===== config.mk =====
export PLATFORM = asap7
export DESIGN_NAME = if_ctrl
export DESIGN_NICKNAME = d
export VERILOG_FILES = /design/src/rtl/if_pkg.sv /design/src/rtl/if_skid_buf.sv /design/src/rtl/if_ctrl.sv
export SDC_FILE = /design/constraint.sdc
export NUM_CORES = 1
export LEC_CHECK = 0
export ABC_CLOCK_PERIOD_IN_PS = 340
export BUFFER_PORTS_ARGS = -buffer_cell BUFx2_ASAP7_75t_R
export CAP_MARGIN = 20
export CORE_AREA = 0.5 0.5 16.5 32.6
export CORNER = TC
export CTS_BUF_LIST = BUFx4_ASAP7_75t_R BUFx8_ASAP7_75t_R
export CTS_CLUSTER_SIZE = 12
export DETAILED_ROUTE_END_ITERATION = 7
export DIE_AREA = 0 0 17 33.1
export SETUP_SLACK_MARGIN = 5.0
export SYNTH_ARGS = -nofsm -noshare
export SYNTH_HDL_FRONTEND = slang
export SYNTH_SLANG_ARGS = --single-unit

===== constraint.sdc =====
# times in ps, capacitances in fF
create_clock -name clk -period 340 [get_ports clk]
set_clock_uncertainty 5 [all_clocks]
set_input_delay 68 -clock clk [delete_from_list [all_inputs] [get_ports clk]]
set_output_delay 68 -clock clk [all_outputs]
set_load 2 [all_outputs]

===== src/rtl/if_pkg.sv =====
// Shared types for the instruction-fetch controller and its skid buffer.
`default_nettype none

package if_pkg;
  typedef logic [31:2] pc_t;
  typedef logic [31:0] inst_t;

  typedef enum logic [1:0] {
    BOOT = 2'd0,
    RUN  = 2'd1,
    WAIT = 2'd2
  } if_ctrl_state_t;

  typedef struct packed {
    inst_t inst;
    pc_t   pc;
  } fetch_ent_t;
endpackage

`default_nettype wire


===== src/rtl/if_skid_buf.sv =====
// Two-entry FIFO between instruction memory and decode; entry 0 is the
// registered head presented to decode.
`default_nettype none

module if_skid_buf
  import if_pkg::*;
(
  input  logic       clk,
  input  logic       rst_l,
  input  logic       push,
  input  fetch_ent_t push_ent,
  input  logic       pop,
  input  logic       flush,
  output fetch_ent_t head,
  output logic [1:0] count
);

  fetch_ent_t ent0, ent1;
  logic       do_pop, do_push;

  assign do_pop  = pop && (count != 2'd0);
  assign do_push = push && ((count != 2'd2) || do_pop);
  assign head    = ent0;

  always_ff @(posedge clk or negedge rst_l) begin
    if (!rst_l) begin
      ent0  <= '0;
      ent1  <= '0;
      count <= 2'd0;
    end else if (flush) begin
      count <= 2'd0;
    end else begin
      case ({do_push, do_pop})
        2'b11: begin
          if (count == 2'd2) begin
            ent0 <= ent1;
            ent1 <= push_ent;
          end else begin
            ent0 <= push_ent;
          end
        end
        2'b01: begin
          ent0  <= ent1;
          count <= count - 2'd1;
        end
        2'b10: begin
          if (count == 2'd0) ent0 <= push_ent;
          else               ent1 <= push_ent;
          count <= count + 2'd1;
        end
        default: ;
      endcase
    end
  end

endmodule

`default_nettype wire


===== src/rtl/if_ctrl.sv =====
// Fetch controller: boot delay, single outstanding read tracking, redirect
// pending/kill handling, and a skid buffer towards decode.
`default_nettype none

module if_ctrl
  import if_pkg::*;
#(
  parameter int BOOT_DELAY = 2
) (
  input  logic        clk,
  input  logic        rst_l,
  input  logic [31:2] if_pc,
  input  logic        mem_gnt,
  input  logic        mem_rvalid,
  input  logic [31:0] mem_rdata,
  input  logic        br_en,
  input  logic [31:2] br_addr,
  input  logic        trap_en,
  input  logic [31:2] trap_addr,
  input  logic        id_ready,
  output logic        if_stall,
  output logic        if_jmp_en,
  output logic [31:2] if_jmp_addr,
  output logic        id_valid,
  output logic [31:0] id_inst,
  output logic [31:2] id_pc
);

  localparam logic [3:0] BOOT_LAST = (BOOT_DELAY == 0) ? 4'd0 : 4'(BOOT_DELAY - 1);

  if_ctrl_state_t state;
  logic [3:0]     boot_cnt;
  logic           pend, pend_trap, req_kill;
  pc_t            pend_addr, req_pc, evt_addr;
  logic           evt, resp, push, pop, issue;
  logic [1:0]     sb_count, cnt_after;
  fetch_ent_t     push_ent, head;

  // A branch arriving while a trap is pending is not an event at all.
  assign evt      = trap_en | (br_en & ~(pend & pend_trap));
  assign evt_addr = trap_en ? trap_addr : br_addr;
  assign resp     = (state == WAIT) & mem_rvalid;
  assign push     = resp & ~req_kill & ~evt;
  assign pop      = id_valid & id_ready;
  assign push_ent = '{inst: mem_rdata, pc: req_pc};

  always_comb begin
    cnt_after = 2'd0;
    if (!evt) cnt_after = sb_count - {1'b0, pop} + {1'b0, push};
  end

  // Issue only if the response can still be buffered behind what remains.
  assign issue       = ((state == RUN) | resp) & mem_gnt & (cnt_after <= 2'd1);
  assign if_stall    = ~issue;
  assign if_jmp_en   = issue & (evt | pend);
  assign if_jmp_addr = evt ? evt_addr : pend_addr;

  always_ff @(posedge clk or negedge rst_l) begin
    if (!rst_l) begin
      state     <= BOOT;
      boot_cnt  <= 4'd0;
      pend      <= 1'b0;
      pend_trap <= 1'b0;
      pend_addr <= '0;
      req_kill  <= 1'b0;
      req_pc    <= '0;
    end else begin
      case (state)
        BOOT: begin
          if (boot_cnt == BOOT_LAST) state <= RUN;
          else                       boot_cnt <= boot_cnt + 4'd1;
        end
        RUN, WAIT: begin
          if (issue)     state <= WAIT;
          else if (resp) state <= RUN;
        end
        default: state <= BOOT;
      endcase

      // The read launched alongside a jump fetched the old PC, so it is wrong-path.
      if (issue) begin
        req_pc   <= if_pc;
        req_kill <= if_jmp_en;
      end else if (evt && (state == WAIT)) begin
        req_kill <= 1'b1;
      end

      if (issue) begin
        pend <= 1'b0;
      end else if (evt) begin
        pend      <= 1'b1;
        pend_trap <= trap_en;
        pend_addr <= evt_addr;
      end
    end
  end

  if_skid_buf u_skid (
    .clk      (clk),
    .rst_l    (rst_l),
    .push     (push),
    .push_ent (push_ent),
    .pop      (pop),
    .flush    (evt),
    .head     (head),
    .count    (sb_count)
  );

  assign id_valid = (sb_count != 2'd0);
  assign id_inst  = head.inst;
  assign id_pc    = head.pc;

endmodule

`default_nettype wire


[Yosys cells after proc, flatten, opt, wreduce, memory -nomap -nowiden]
Cells that the tools add are included.
Cells by class
  bitwise gates (word level): 17
  add/subtract/negate cells: 5
  mux-type cells: 19
  $lt $le $gt $ge: 1
  equality and inequality tests: 13
  reductions and logical operators: 18
Operators with widths (number)
  $mux 62: 4
  $pmux 62 s3: 1
  $pmux 62 s2: 1
  $mux 30: 2
  $mux 2: 5
  $and 1x1->1: 9
  $eq 2x2->1 const B: 4
  $pmux 2 s2: 2
  $reduce_bool 2->1: 4
  $ne 2x2->1 const B: 3
  $reduce_and 2->1: 3
  $reduce_bool 3->1: 2
  $not 1->1: 5
  $add 4x1->4 const B: 1
  $eq 2x1->1 const B: 2
  $eq 4x1->1 const B: 1
  $logic_not 2->1: 2
  $mux 1: 4
  $ne 2x1->1 const B: 2
  $reduce_and 4->1: 1
  $logic_and 1x1->1: 3
  $ne 3x3->1 const B: 1
  $or 1x1->1: 3
  $reduce_and 3->1: 1
  other kinds (7): 7
Storage, ports and cells
  bits of input ports: 129
  output and inout bits: 95
  register bits: 195
  word-level logic and storage cells: 85

[Depth between registers and ports, before layout]
Gate-level depths: netlist of run 1.
  depth after elaboration: 12
  depth in mapped cells: 8
  mapped depth without buffers: 6

[Modules after synthesis]
Synthesis of run 1 repeated with hierarchy kept, for this count alone.
Unflattened totals
  cells, all modules: 1417
  area total of the unflattened synthesis: 188.490 um^2
Modules (own cells, without submodules)
  if_skid_buf: seq. area each 47.764 um^2, area an instance 131.453 um^2, cells each 1005, instances 1
  if_ctrl: seq. area each 26.157 um^2, area an instance 57.037 um^2, cells each 412, instances 1

[Worst setup path after synthesis of run 1]
Ideal clock, no wire load.
  path kind: flip-flop to output port
  from: reg u_skid.count[0]
  to: out if_stall
  data required time: 267.0 ps
  path buffers: 2
  data arrival time: 252.1 ps
  slack: 14.9 ps
  stages on the path, launching flop included: 8
  cells stage by stage: DFFASRHQNx1 BUFx6f OR2x2 OR4x1 AOI22x1 OA21x2 INVx3 BUFx12f
On the way
  cells in the longest elaborated chain, start to end: 8
RTL lines
  start, declared: RTL line if_skid_buf.sv:15  | output logic [1:0] count
  start signal, assigned: RTL line if_skid_buf.sv:44  | count <= count - 2'd1;
  start signal, assigned: RTL line if_skid_buf.sv:49  | count <= count + 2'd1;
  $reduce_bool 2->1: RTL line if_ctrl.sv:109  | assign id_valid = (sb_count != 2'd0);
  $and 1x1->1: RTL line if_ctrl.sv:44  | assign pop = id_valid & id_ready;
  $sub 2x1->2 (*): RTL line if_ctrl.sv:49  | if (!evt) cnt_after = sb_count - {1'b0, pop} + {1'b0, push};
  $add 2x1->2 (*): RTL line if_ctrl.sv:49
  $mux 2 (*): RTL line if_ctrl.sv:49
  $le 2x1->1 (*): RTL line if_ctrl.sv:53  | assign issue = ((state == RUN) | resp) & mem_gnt & (cnt_after <= 2'd1);
  $and 1x1->1 (*): RTL line if_ctrl.sv:53
  $not 1->1 (*): RTL line if_ctrl.sv:54  | assign if_stall = ~issue;
  end, declared: RTL line if_ctrl.sv:21  | output logic if_stall,
Mark *: on every way between the ends. The rest lies on a longest branch, timed or not.

[Worst setup path after layout of run 1]
  from: reg u_skid.count[0]
  to: out if_jmp_en
On the way
  cells in the longest elaborated chain, start to end: 8
RTL lines
  $reduce_bool 2->1: RTL line if_ctrl.sv:109
  $and 1x1->1: RTL line if_ctrl.sv:44
  $sub 2x1->2 (*): RTL line if_ctrl.sv:49
  $add 2x1->2 (*): RTL line if_ctrl.sv:49
  $mux 2 (*): RTL line if_ctrl.sv:49
  $le 2x1->1 (*): RTL line if_ctrl.sv:53
  $and 1x1->1 (*): RTL line if_ctrl.sv:53
  $and 1x1->1 (*): RTL line if_ctrl.sv:55  | assign if_jmp_en = issue & (evt | pend);
  end, declared: RTL line if_ctrl.sv:22  | output logic if_jmp_en,
Marks and branches as above.

==> flow_summary.toml, run 1 <==
[final_layout]
syn_to_final_growth_pct = 28.85
post-route-cell-area_sq_um = 195.0
final-instance-count-excl-fill = 1731
layout-drive-gt1-share_pct = 44.01
filler_cell_count = 2498
num-nets-final = 1611
num_antenna_cells = 0

[cts]
insertion_delay_ps = 71
h_tree_level_count = 4
clockRootBuffer = "BUFx8_ASAP7_75t_R"
longest_clk_path_bufs = 2
tritoncts_num_sinks = 195
cts_tree = "built"
clkTransAtPathRegs_ps = 21
cts_buffers = 17

[timing]
finalWorstSetupSlack_ps = -32.84
max_freq_mhz = 2682
final_period_minus_worst_setup_slack_ps = 372.8
fin_crit_share_pct = 109.7
timing_worst_slew_pin_value_ps = 129.0
grt_setup_unrepaired = "yes"
hold_viol = 0
pins_over_their_slew_limit = 0
finalSetupViolations = 53
worst_rel_slew_slack_pct = 59.68

[yosys]
synth_top_area_share_pct = 48.83
synth_top_area_cell = "DFFASRHQNx1_ASAP7_75t_R"
post_synth.cell_area_avg_sq_um = 0.1423
yosysSeqAreaShare_pct = 48.83
postSynthRegisterBits = 195
syn-cell-area_sq_um = 151.4
synthMostInstantiatedCell = "DFFASRHQNx1_ASAP7_75t_R"
synthFlopType = "DFFASRHQNx1_ASAP7_75t_R"
synth.yosys.warnings = 1
synth_commonest_cells = "DFFASRHQNx1_ASAP7_75t_R (195), INVx1_ASAP7_75t_R (131), NAND2x1_ASAP7_75t_R (127), OA21x2_ASAP7_75t_R (127), AO21x1_ASAP7_75t_R (95)"
synthDistinctLibCells = 30
instance_count_of_the_mapped_netlist = 1064
async_reset_ff_share_pct = 100.0
netlist_top_cells_area = "DFFASRHQNx1_ASAP7_75t_R (49%), OA21x2_ASAP7_75t_R (8.6%), NAND2x1_ASAP7_75t_R (7.3%)"

[die]
pin_count = 224
num_rows = 118
starting_density_of_the_core_pct = 29.82
core-area_sq_um = 507.5
die-width_um = 17
die_area_sq_um = 562.7
floorplan.die.height_um = 33.10

[detailed_routing]
drt_first_pass_iters = 4
postRouteWirelength_um = 3529
detail_route.wl_per_cell_um = 2.039
drtIter0Drc = 212
avgViaCountPerCell = 6.609
drc = 0
vias = 11441
detail-route-antenna-nets = 0

[place]
io_buffers = 223
post-place-cells = 1673
placement.setup.worst_slack_ps = 18.19
dp.final_hpwl_um = 2378
placement.cell_area_sq_um = 180.8
gp_congestion = 0.5582

[setup_path]
worstPathRequired_ps = 267
cp_data_arrival_time_ps = 300
worstPathMaxFanout = 3
timing.setup.critical_path_class = "flop to output pin"
worstSetupEndpointType = "output pin"
setup.worst_path.start_class = "flop"

[run_status]
violations = "negative setup slack"
outcome = "finished with violations"

[pwr]
leakage_nw = 158.5
power_density_nw_per_um2 = 13550
vdd_ir_drop_max_uv = 5007
fin_total_pwr_mw = 2.642

[flow_run]
max-cap-violations = 0

[global_routing]
globalRouteTotalUtil_pct = 7.614
grt_max_degree = 51
grt_first_pass_wirelength_um = 5494
gr-total-overflow = 0
grt_pass1_vias = 10079

[worst_hold_path]
hold_path.class = "input port to asynchronous set/reset pin"
cell type report:
| cell class | count | area, sq um | area share (%) |
|---|---|---|---|
| clock buffers | 18 | 3.076 | 1.577 |
| clock inverters | 14 | 2.858 | 1.465 |
| inverters | 133 | 5.876 | 3.013 |
| multi-input cells | 644 | 65.51 | 33.59 |
| flip-flops and latches | 195 | 73.92 | 37.90 |
| well taps | 236 | 6.882 | 3.528 |
| tie cells | 195 | 8.529 | 4.373 |
| repair buffers | 296 | 28.39 | 14.55 |
cells in the final DEF, fill, tap and decap left out, drive strengths merged:
cell type,synthesis,final
DFFASRHQN,195,195
OA211,93,93
NAND2,128,128
OAI21,3,3
AND2,66,66
AND3,4,4
TIEHI,1,195
AND5,1,1
CKINVDC,0,6
AOI21,32,32
NOR2,4,4
OR2,4,4
AOI22,1,1
OR4,67,67
AND4,4,4
OAI22,2,2
NAND3,1,1
OA21,127,127
AO21,95,95
XNOR2,1,1
INV,133,141
BUF,91,314
OR3,8,8
XOR2,3,3
stage by stage:
stage / hold slack [ps] / TNS (ps) / utilization [%]
3_3_place_gp: 52.56 / 0 / 35.62
3_5_place_dp: 53.62 / 0 / 35.62
2_1_floorplan: 41.84 / 0 / -
4_1_cts: 5.847 / -714.9 / 37.98
5_1_grt: 15.70 / -1321 / 38.43
6_report: 15.31 / -821.6 / 38.43
where the power goes:
group,switching [mW],internal [mW]
Clock,0.282,0.206
Combinational,0.518,0.605
Sequential,0.158,0.873
cells by family after synthesis:
family / share of synthesized area (%)
compound gates: 24.21
simple gates: 17.41
buf+inv: 9.093
flops: 48.83
xor+xnor: 0.4238
other cells: 0.02890
path summary, 6_finish.rpt:
path                                 start              end  slack [ps]  cells past startpoint
setup reg to reg                 pend_trap     pend_addr[0]          -9                     10
hold reg to reg            u_skid.ent1[47]  u_skid.ent1[47]          64                      2
min in group clk                     br_en        pend_trap          24                      4
max in group asynchronous            rst_l       req_pc[24]         203                      3
hold / removal                       rst_l  u_skid.ent1[42]          15                      2
setup / recovery           u_skid.count[0]        if_jmp_en         -33                      6
timing repair:
action                     in CTS  in global routing
resized for setup             104                 22
hold endpoints to repair        0                  1
cloned                          7                  0
hold buffers                    0                  1
setup endpoints to repair      32                 85
setup buffers                  10                  8
pin swaps                       3                  9
flip-flops by register name, indices dropped and copies added, names as in the netlist, 2 cells and up:
name / cells
u_skid.ent1: 62
pend_addr: 30
u_skid.head: 62
u_skid.count: 2
boot_cnt: 4
state: 2
req_pc: 30
critical path, cell delays in order, from the launching register on:
cell and delay (ps):
DFFASRHQNx1_ASAP7_75t_R 70, OR2x2_ASAP7_75t_R 34, OR4x1_ASAP7_75t_R 37, AOI22x1_ASAP7_75t_R 19, OA21x2_ASAP7_75t_R 31, OA21x2_ASAP7_75t_R 25, BUFx6f_ASAP7_75t_R 17
routing by layer:
| metal | wire (um) | GRT usage, % | vias to the layer above |
|---|---|---|---|
| M7 | 0 | 0 | - |
| M6 | 0 | 0 | 0 |
| M5 | 51 | 1.530 | 0 |
| M4 | 443 | 3.077 | 47 |
| M3 | 1520 | 12.96 | 723 |
| M2 | 1513 | 20.46 | 6445 |
| M1 | - | - | 4226 |
(Power assumes the default switching activity.)
==> inputs of run 2 (changes only) <==
--- a/config.mk
+++ b/config.mk
@@ -8,13 +8,16 @@
 export ABC_CLOCK_PERIOD_IN_PS = 340
 export BUFFER_PORTS_ARGS = -buffer_cell BUFx2_ASAP7_75t_R
 export CAP_MARGIN = 20
-export CORE_AREA = 0.5 0.5 16.5 32.6
+export CORE_AREA = 0.5 0.5 14 27.5
 export CORNER = TC
 export CTS_BUF_LIST = BUFx4_ASAP7_75t_R BUFx8_ASAP7_75t_R
 export CTS_CLUSTER_SIZE = 12
 export DETAILED_ROUTE_END_ITERATION = 7
-export DIE_AREA = 0 0 17 33.1
+export DIE_AREA = 0 0 14.5 28
+export PLACE_DENSITY = 0.76
 export SETUP_SLACK_MARGIN = 5.0
 export SYNTH_ARGS = -nofsm -noshare
 export SYNTH_HDL_FRONTEND = slang
+export SYNTH_HIERARCHICAL = 1
+export SYNTH_MINIMUM_KEEP_SIZE = 0
 export SYNTH_SLANG_ARGS = --single-unit
==> flow_summary.toml, run 2 <==
[run_status]
outcome = "finished with violations"
violations = "negative setup slack"

[global_routing]
globalRouteTotalUtil_pct = 13.15
gr-total-overflow = 0
grt_max_degree = 89
grt_first_pass_wirelength_um = 6969
grt_pass1_vias = 13985

[yosys]
synthFlopType = "DFFASRHQNx1_ASAP7_75t_R"
synth_commonest_cells = "OA21x2_ASAP7_75t_R (284), DFFASRHQNx1_ASAP7_75t_R (195), INVx1_ASAP7_75t_R (165)"
instance_count_of_the_mapped_netlist = 1417
synth_top_area_cell = "DFFASRHQNx1_ASAP7_75t_R"
synthDistinctLibCells = 33
yosysSeqAreaShare_pct = 39.22
syn-cell-area_sq_um = 188.5
async_reset_ff_share_pct = 100.0
synth.yosys.warnings = 33
post_synth.cell_area_avg_sq_um = 0.1330
netlist_top_cells_area = "DFFASRHQNx1_ASAP7_75t_R (39%), OA21x2_ASAP7_75t_R (15%), NAND2x1_ASAP7_75t_R (7.4%)"
postSynthRegisterBits = 195
synthMostInstantiatedCell = "OA21x2_ASAP7_75t_R"
synth_top_area_share_pct = 39.22

[cts]
clockRootBuffer = "BUFx8_ASAP7_75t_R"
insertion_delay_ps = 67
tritoncts_num_sinks = 195
cts_tree = "built"
clkTransAtPathRegs_ps = 20
longest_clk_path_bufs = 2
h_tree_level_count = 4
cts_buffers = 17

[place]
gp_congestion = 0.5702
placement.setup.worst_slack_ps = -6.051
placement.cell_area_sq_um = 216.5
io_buffers = 223
dp.final_hpwl_um = 2742

[flow_run]
max-cap-violations = 0

[detailed_routing]
drtIter0Drc = 366
drt_first_pass_iters = 4
drc = 0
vias = 14650
detail-route-antenna-nets = 0
detail_route.wl_per_cell_um = 2.182
m3RoutedLength_um = 2436
avgViaCountPerCell = 7.278
postRouteWirelength_um = 4392
m4_wirelength_um = 484
drt-m2-wl_um = 1361

[final_layout]
layout-drive-gt1-share_pct = 46.94
num_antenna_cells = 0
most-common-layout-cells = "OA21x2_ASAP7_75t_R (284), DFFASRHQNx1_ASAP7_75t_R (195), TIEHIx1_ASAP7_75t_R (195)"
flip_flop_and_latch_area_sq_um = 73.92
filler_cell_count = 1903
post-route-cell-area_sq_um = 229.2
area_occupied_by_multi_input_gates_sq_um = 99.04
final_common_cell = "OA21x2_ASAP7_75t_R"
syn_to_final_growth_pct = 21.58
num-nets-final = 1931

[die]
starting_density_of_the_core_pct = 52.44
core-area_sq_um = 359.4
num_rows = 99
pin_count = 224
die_area_sq_um = 406.0
floorplan.die.height_um = 28
die-width_um = 14.50

[pwr]
leakage_nw = 203.3
power_density_nw_per_um2 = 11130
vdd_ir_drop_max_uv = 4158

[setup_path]
setup.worst_path.start_class = "flop"
cp_data_arrival_time_ps = 420
rr_worst_depth = 8
worstPathMaxFanout = 78
reg2reg_slack_ps = -36
crit_chain = "OA21x2, NOR2x2, BUFx3, AND2x2, BUFx24, OA211x2, OA21x2, OA31x2"
reg2reg_to = "u_skid/head[4]"
worstPathRequired_ps = 384
timing.setup.critical_path_class = "flop to flop"
worstSetupEndpointType = "flop"
critical_path.reg2reg.startpoint = "pend"
path_common_cell = "OA21x2_ASAP7_75t_R"
slowest_cell_on_crit_path = "DFFASRHQNx1_ASAP7_75t_R"
critical_path_max_stage_delay_ps = 65

[timing]
hold_viol = 0
pins_over_their_slew_limit = 0
worst_rel_slew_slack_pct = 50.53
fin_hold_ws_ps = 5.795
fin_crit_share_pct = 110.6
max_freq_mhz = 2659
finalSetupViolations = 92
finalWorstSetupSlack_ps = -36.09
grt_setup_unrepaired = "yes"
timing_worst_slew_pin_value_ps = 158.3
final_period_minus_worst_setup_slack_ps = 376.1
tns_ps = -1670

[worst_hold_path]
hold_path.class = "input port to asynchronous set/reset pin"
==> run 2: changes by cell type after synthesis, moves of 31 or more <==
cell                 previous run  this run
NAND2x1_ASAP7_75t_R           127       160
OA211x2_ASAP7_75t_R            93        62
OA21x2_ASAP7_75t_R            127       284
OR4x1_ASAP7_75t_R              67         1
AO21x1_ASAP7_75t_R             95       159
OR3x1_ASAP7_75t_R               8        63
INVx1_ASAP7_75t_R             131       165
AND3x1_ASAP7_75t_R              4        64
OA31x2_ASAP7_75t_R              0        63
==> run 2: worst max-delay path by stage <==
stage / start / end / slack (ps) / cells after the start
3_3_place_gp: mem_rvalid / u_skid/head[48] / -3 / 8
3_5_place_dp: mem_rvalid / u_skid/head[55] / -6 / 8
5_1_grt: state[0] / if_jmp_en / -42 / 7
2_1_floorplan: u_skid/count[1] / if_jmp_en / -35 / 10
6_report: pend / u_skid/head[4] / -36 / 8
4_1_cts: state[0] / if_jmp_en / -32 / 7
==> run 2: layout make-up <==
cell class | instances | area share [%]
repair buffers | 306 | 12.90
well taps | 198 | 2.519
tie cells | 195 | 3.722
clock buffers | 18 | 1.342
flip-flops and latches | 195 | 32.26
clock inverters | 14 | 0.8207
inverters | 167 | 3.226
multi-input cells | 920 | 43.22
==> run 2: what timing repair did <==
| action | CTS | global route |
|---|---|---|
| hold buffers | 1 | 0 |
| hold endpoints to repair | 3 | 0 |
| pin swaps | 3 | 7 |
| setup buffers | 17 | 0 |
| endpoints found under the setup margin | 152 | 169 |
| resized for setup | 110 | 22 |
| gates cloned | 7 | 0 |
==> run 2: report_power, final <==
part,switching [mW],internal [mW]
clock,0.263,0.196
sequential,0.143,0.761
combinational,0.539,0.650
total,0.945,1.61
==> run 2: metal layers <==
layer  vias to the layer above  GRT usage [%]  part of all wire [%]
M7                           -              0                     0
M6                           0              0                     0
M5                           0          3.271                   2.5
M4                         106          3.363                    11
M3                        1081          30.47                    55
M2                        8081          26.33                    31
M1                        5382              -                     -
==> run 2: through the flow <==
| stage | utilization, % | cells | power [mW] |
|---|---|---|---|
| floorplan | - | 1610 | 1.774 |
| global placement | 60.24 | 1956 | 1.976 |
| detailed placement | 60.24 | 1956 | 1.989 |
| CTS | 63.44 | 2013 | 2.540 |
| global route | 63.76 | 2013 | 2.636 |
| finish | 63.76 | 2013 | 2.551 |
==> run 2: logic make-up (layout without fill, tap and decap cells) <==
kind of cell,Yosys count,count (layout),share of synthesized area (%)
AOI/OAI and AO/OA,577,577,34.59
xor gates and xnor gates,4,4,0.3403
buffers and inverters,300,505,9.855
DFF,195,195,39.22
other,2,195,0.04641
and+or+nand+nor,339,339,15.95
==> run 2: critical path: cells and delay by family, from the launching register on <==
kind	cells	cell delay, ps
compound gates	4	133
buf+inv	2	57
flops	1	65
simple gates	2	53
==> inputs of run 3 (changes only) <==
--- a/config.mk
+++ b/config.mk
@@ -8,14 +8,15 @@
 export ABC_CLOCK_PERIOD_IN_PS = 340
 export BUFFER_PORTS_ARGS = -buffer_cell BUFx2_ASAP7_75t_R
 export CAP_MARGIN = 20
-export CORE_AREA = 0.5 0.5 14 27.5
+export CORE_AREA = 0.5 0.5 14.9 25.8
 export CORNER = TC
 export CTS_BUF_LIST = BUFx4_ASAP7_75t_R BUFx8_ASAP7_75t_R
 export CTS_CLUSTER_SIZE = 12
 export DETAILED_ROUTE_END_ITERATION = 7
-export DIE_AREA = 0 0 14.5 28
+export DIE_AREA = 0 0 15.4 26.3
 export PLACE_DENSITY = 0.76
 export SETUP_SLACK_MARGIN = 5.0
+export SKIP_LAST_GASP = 1
 export SYNTH_ARGS = -nofsm -noshare
 export SYNTH_HDL_FRONTEND = slang
 export SYNTH_HIERARCHICAL = 1
==> flow_summary.toml, run 3 (same netlist as run 2, synthesis figures left out) <==
[run_status]
outcome = "finished with violations"
violations = "negative setup slack"

[die]
pin_count = 224
num_rows = 93
core-area_sq_um = 359.3
die_area_sq_um = 405.0
starting_density_of_the_core_pct = 52.46
die-width_um = 15.40
floorplan.die.height_um = 26.30

[place]
post-place-cells = 1957
dp.final_hpwl_um = 2826
gp_congestion = 0.5751
io_buffers = 223
placement.setup.worst_slack_ps = -2.246

[pwr]
combPwrFrac_pct = 47.3
fin_total_pwr_mw = 2.601
clock_power_share_pct = 18.1
internal_power_mw = 1.658
power_switching_share_pct = 36.24
switching_power_mw = 0.9426
power_density_nw_per_um2 = 10960
leakage_nw = 227.2
vdd_ir_drop_max_uv = 4578
proportion_of_power_drawn_by_flip_flops_and_latches_pct = 34.5

[detailed_routing]
detail_route.wl_per_cell_um = 2.335
vias = 15079
detail-route-antenna-nets = 0
drtIter0Drc = 289
drc = 0
drt_first_pass_iters = 4
avgViaCountPerCell = 7.331
postRouteWirelength_um = 4804

[setup_path]
critPathBufInv = 3
critical_path_max_stage_delay_ps = 66
worstSetupEndpointType = "output pin"
worstPathMaxFanout = 4
reg2reg_to = "u_skid/head[5]"
crit_chain = "INVx2, BUFx6f, NAND2x2, OR5x1, OA21x2, AO31x2, AOI21x1, BUFx3"
worstPathRequired_ps = 267
timing.setup.critical_path_class = "flop to output pin"
cp_top_family = "flip-flops"
critical_path.reg2reg.startpoint = "u_skid/count[0]"
critical_path.startpoint = "u_skid/count[0]"
reg2reg_slack_ps = -11
cp_data_arrival_time_ps = 300
slowest_cell_on_crit_path = "DFFASRHQNx1_ASAP7_75t_R"
rr_worst_depth = 9
setup.worst_path.start_class = "flop"

[timing]
grt_setup_unrepaired = "yes"
fin_crit_share_pct = 109.8
finalWorstSetupSlack_ps = -33.48
max_freq_mhz = 2678
hold_viol = 0
timing_worst_slew_pin_value_ps = 154.5
fin_hold_ws_ps = 4.079
worst_rel_slew_slack_pct = 51.71
final_period_minus_worst_setup_slack_ps = 373.5
finalSetupViolations = 96
pins_over_their_slew_limit = 0

[final_layout]
syn_to_final_growth_pct = 25.94
postLayoutCoreUtil_pct = 66.06
layout-drive-gt1-share_pct = 48.05
area_occupied_by_multi_input_gates_sq_um = 98.82
flip_flop_and_latch_area_sq_um = 73.92
num_antenna_cells = 0
filler_cell_count = 1828
final_common_cell = "OA21x2_ASAP7_75t_R"
num-nets-final = 1987
most-common-layout-cells = "OA21x2_ASAP7_75t_R (286), DFFASRHQNx1_ASAP7_75t_R (195), TIEHIx1_ASAP7_75t_R (195)"
final-instance-count-excl-fill = 2057

[global_routing]
gr-total-overflow = 0
grt_pass1_vias = 13930
globalRouteTotalUtil_pct = 13.25
grt_max_degree = 69
grt_first_pass_wirelength_um = 7005

[cts]
longest_clk_path_bufs = 2
insertion_delay_ps = 68
h_tree_level_count = 4
clkTransAtPathRegs_ps = 20
cts_buffers = 17
clockRootBuffer = "BUFx8_ASAP7_75t_R"
tritoncts_num_sinks = 195
cts_tree = "built"

[worst_hold_path]
hold_path.class = "input port to asynchronous set/reset pin"

[flow_run]
max-cap-violations = 0
-- run 3: changes by cell type in the layout (fill, tap and decap cells not counted), moves of 3 or more --
cell                      delta
BUFx6f_ASAP7_75t_R          +25
CKINVDCx5p33_ASAP7_75t_R     -3
BUFx3_ASAP7_75t_R            +8
BUFx12f_ASAP7_75t_R         +19
BUFx8_ASAP7_75t_R            +3
NAND2x2_ASAP7_75t_R         -11
INVx5_ASAP7_75t_R            +3
NAND2x1_ASAP7_75t_R         +11
-- run 3: worst max path at each step --
stage | end | slack, ps | cells after the start
global placement | u_skid/head[33] | 4 | 7
finish | if_jmp_en | -33 | 8
CTS | if_jmp_en | -37 | 8
global route | if_jmp_en | -45 | 8
detailed placement | u_skid/head[35] | -2 | 7
floorplan | if_jmp_en | -35 | 10
-- run 3: through the flow --
stage               instance area (sq um)  TNS, ps
finish                              237.4    -1036
global route                        237.4    -1747
CTS                                 228.3   -962.7
detailed placement                  217.7   -5.789
global placement                    217.7        0
floorplan                           199.8    -3095
-- run 3: power groups by stage --
stage               combinational, mW  clock (mW)  sequential (mW)
finish                           1.23       0.471            0.899
detailed placement               1.10           0            0.904
global route                     1.28       0.490            0.909
floorplan                       0.885           0            0.888
global placement                 1.09           0            0.902
CTS                              1.19       0.473            0.896
-- run 3: final cells by class --
class | count | share of cell area, %
flip-flops and latches | 195 | 31.14
clock buffers | 21 | 1.517
well taps | 186 | 2.285
repair buffers | 359 | 16.25
clock inverters | 11 | 0.3992
inverters | 167 | 3.188
multi-input cells | 923 | 41.63
tie cells | 195 | 3.593
-- run 3: per-layer routing --
metal	track usage, %	wire length (um)
M3	30.51	2642
M7	0	0
M5	2.828	113
M6	0	2
M4	3.650	568
M2	27.00	1477
-- run 3: repair_timing --
| action | CTS | global route |
|---|---|---|
| gates cloned | 16 | 21 |
| setup buffers | 16 | 23 |
| resized for setup | 87 | 115 |
| pin swaps | 9 | 21 |
| endpoints found under the setup margin | 121 | 172 |
| hold buffers | 0 | 0 |
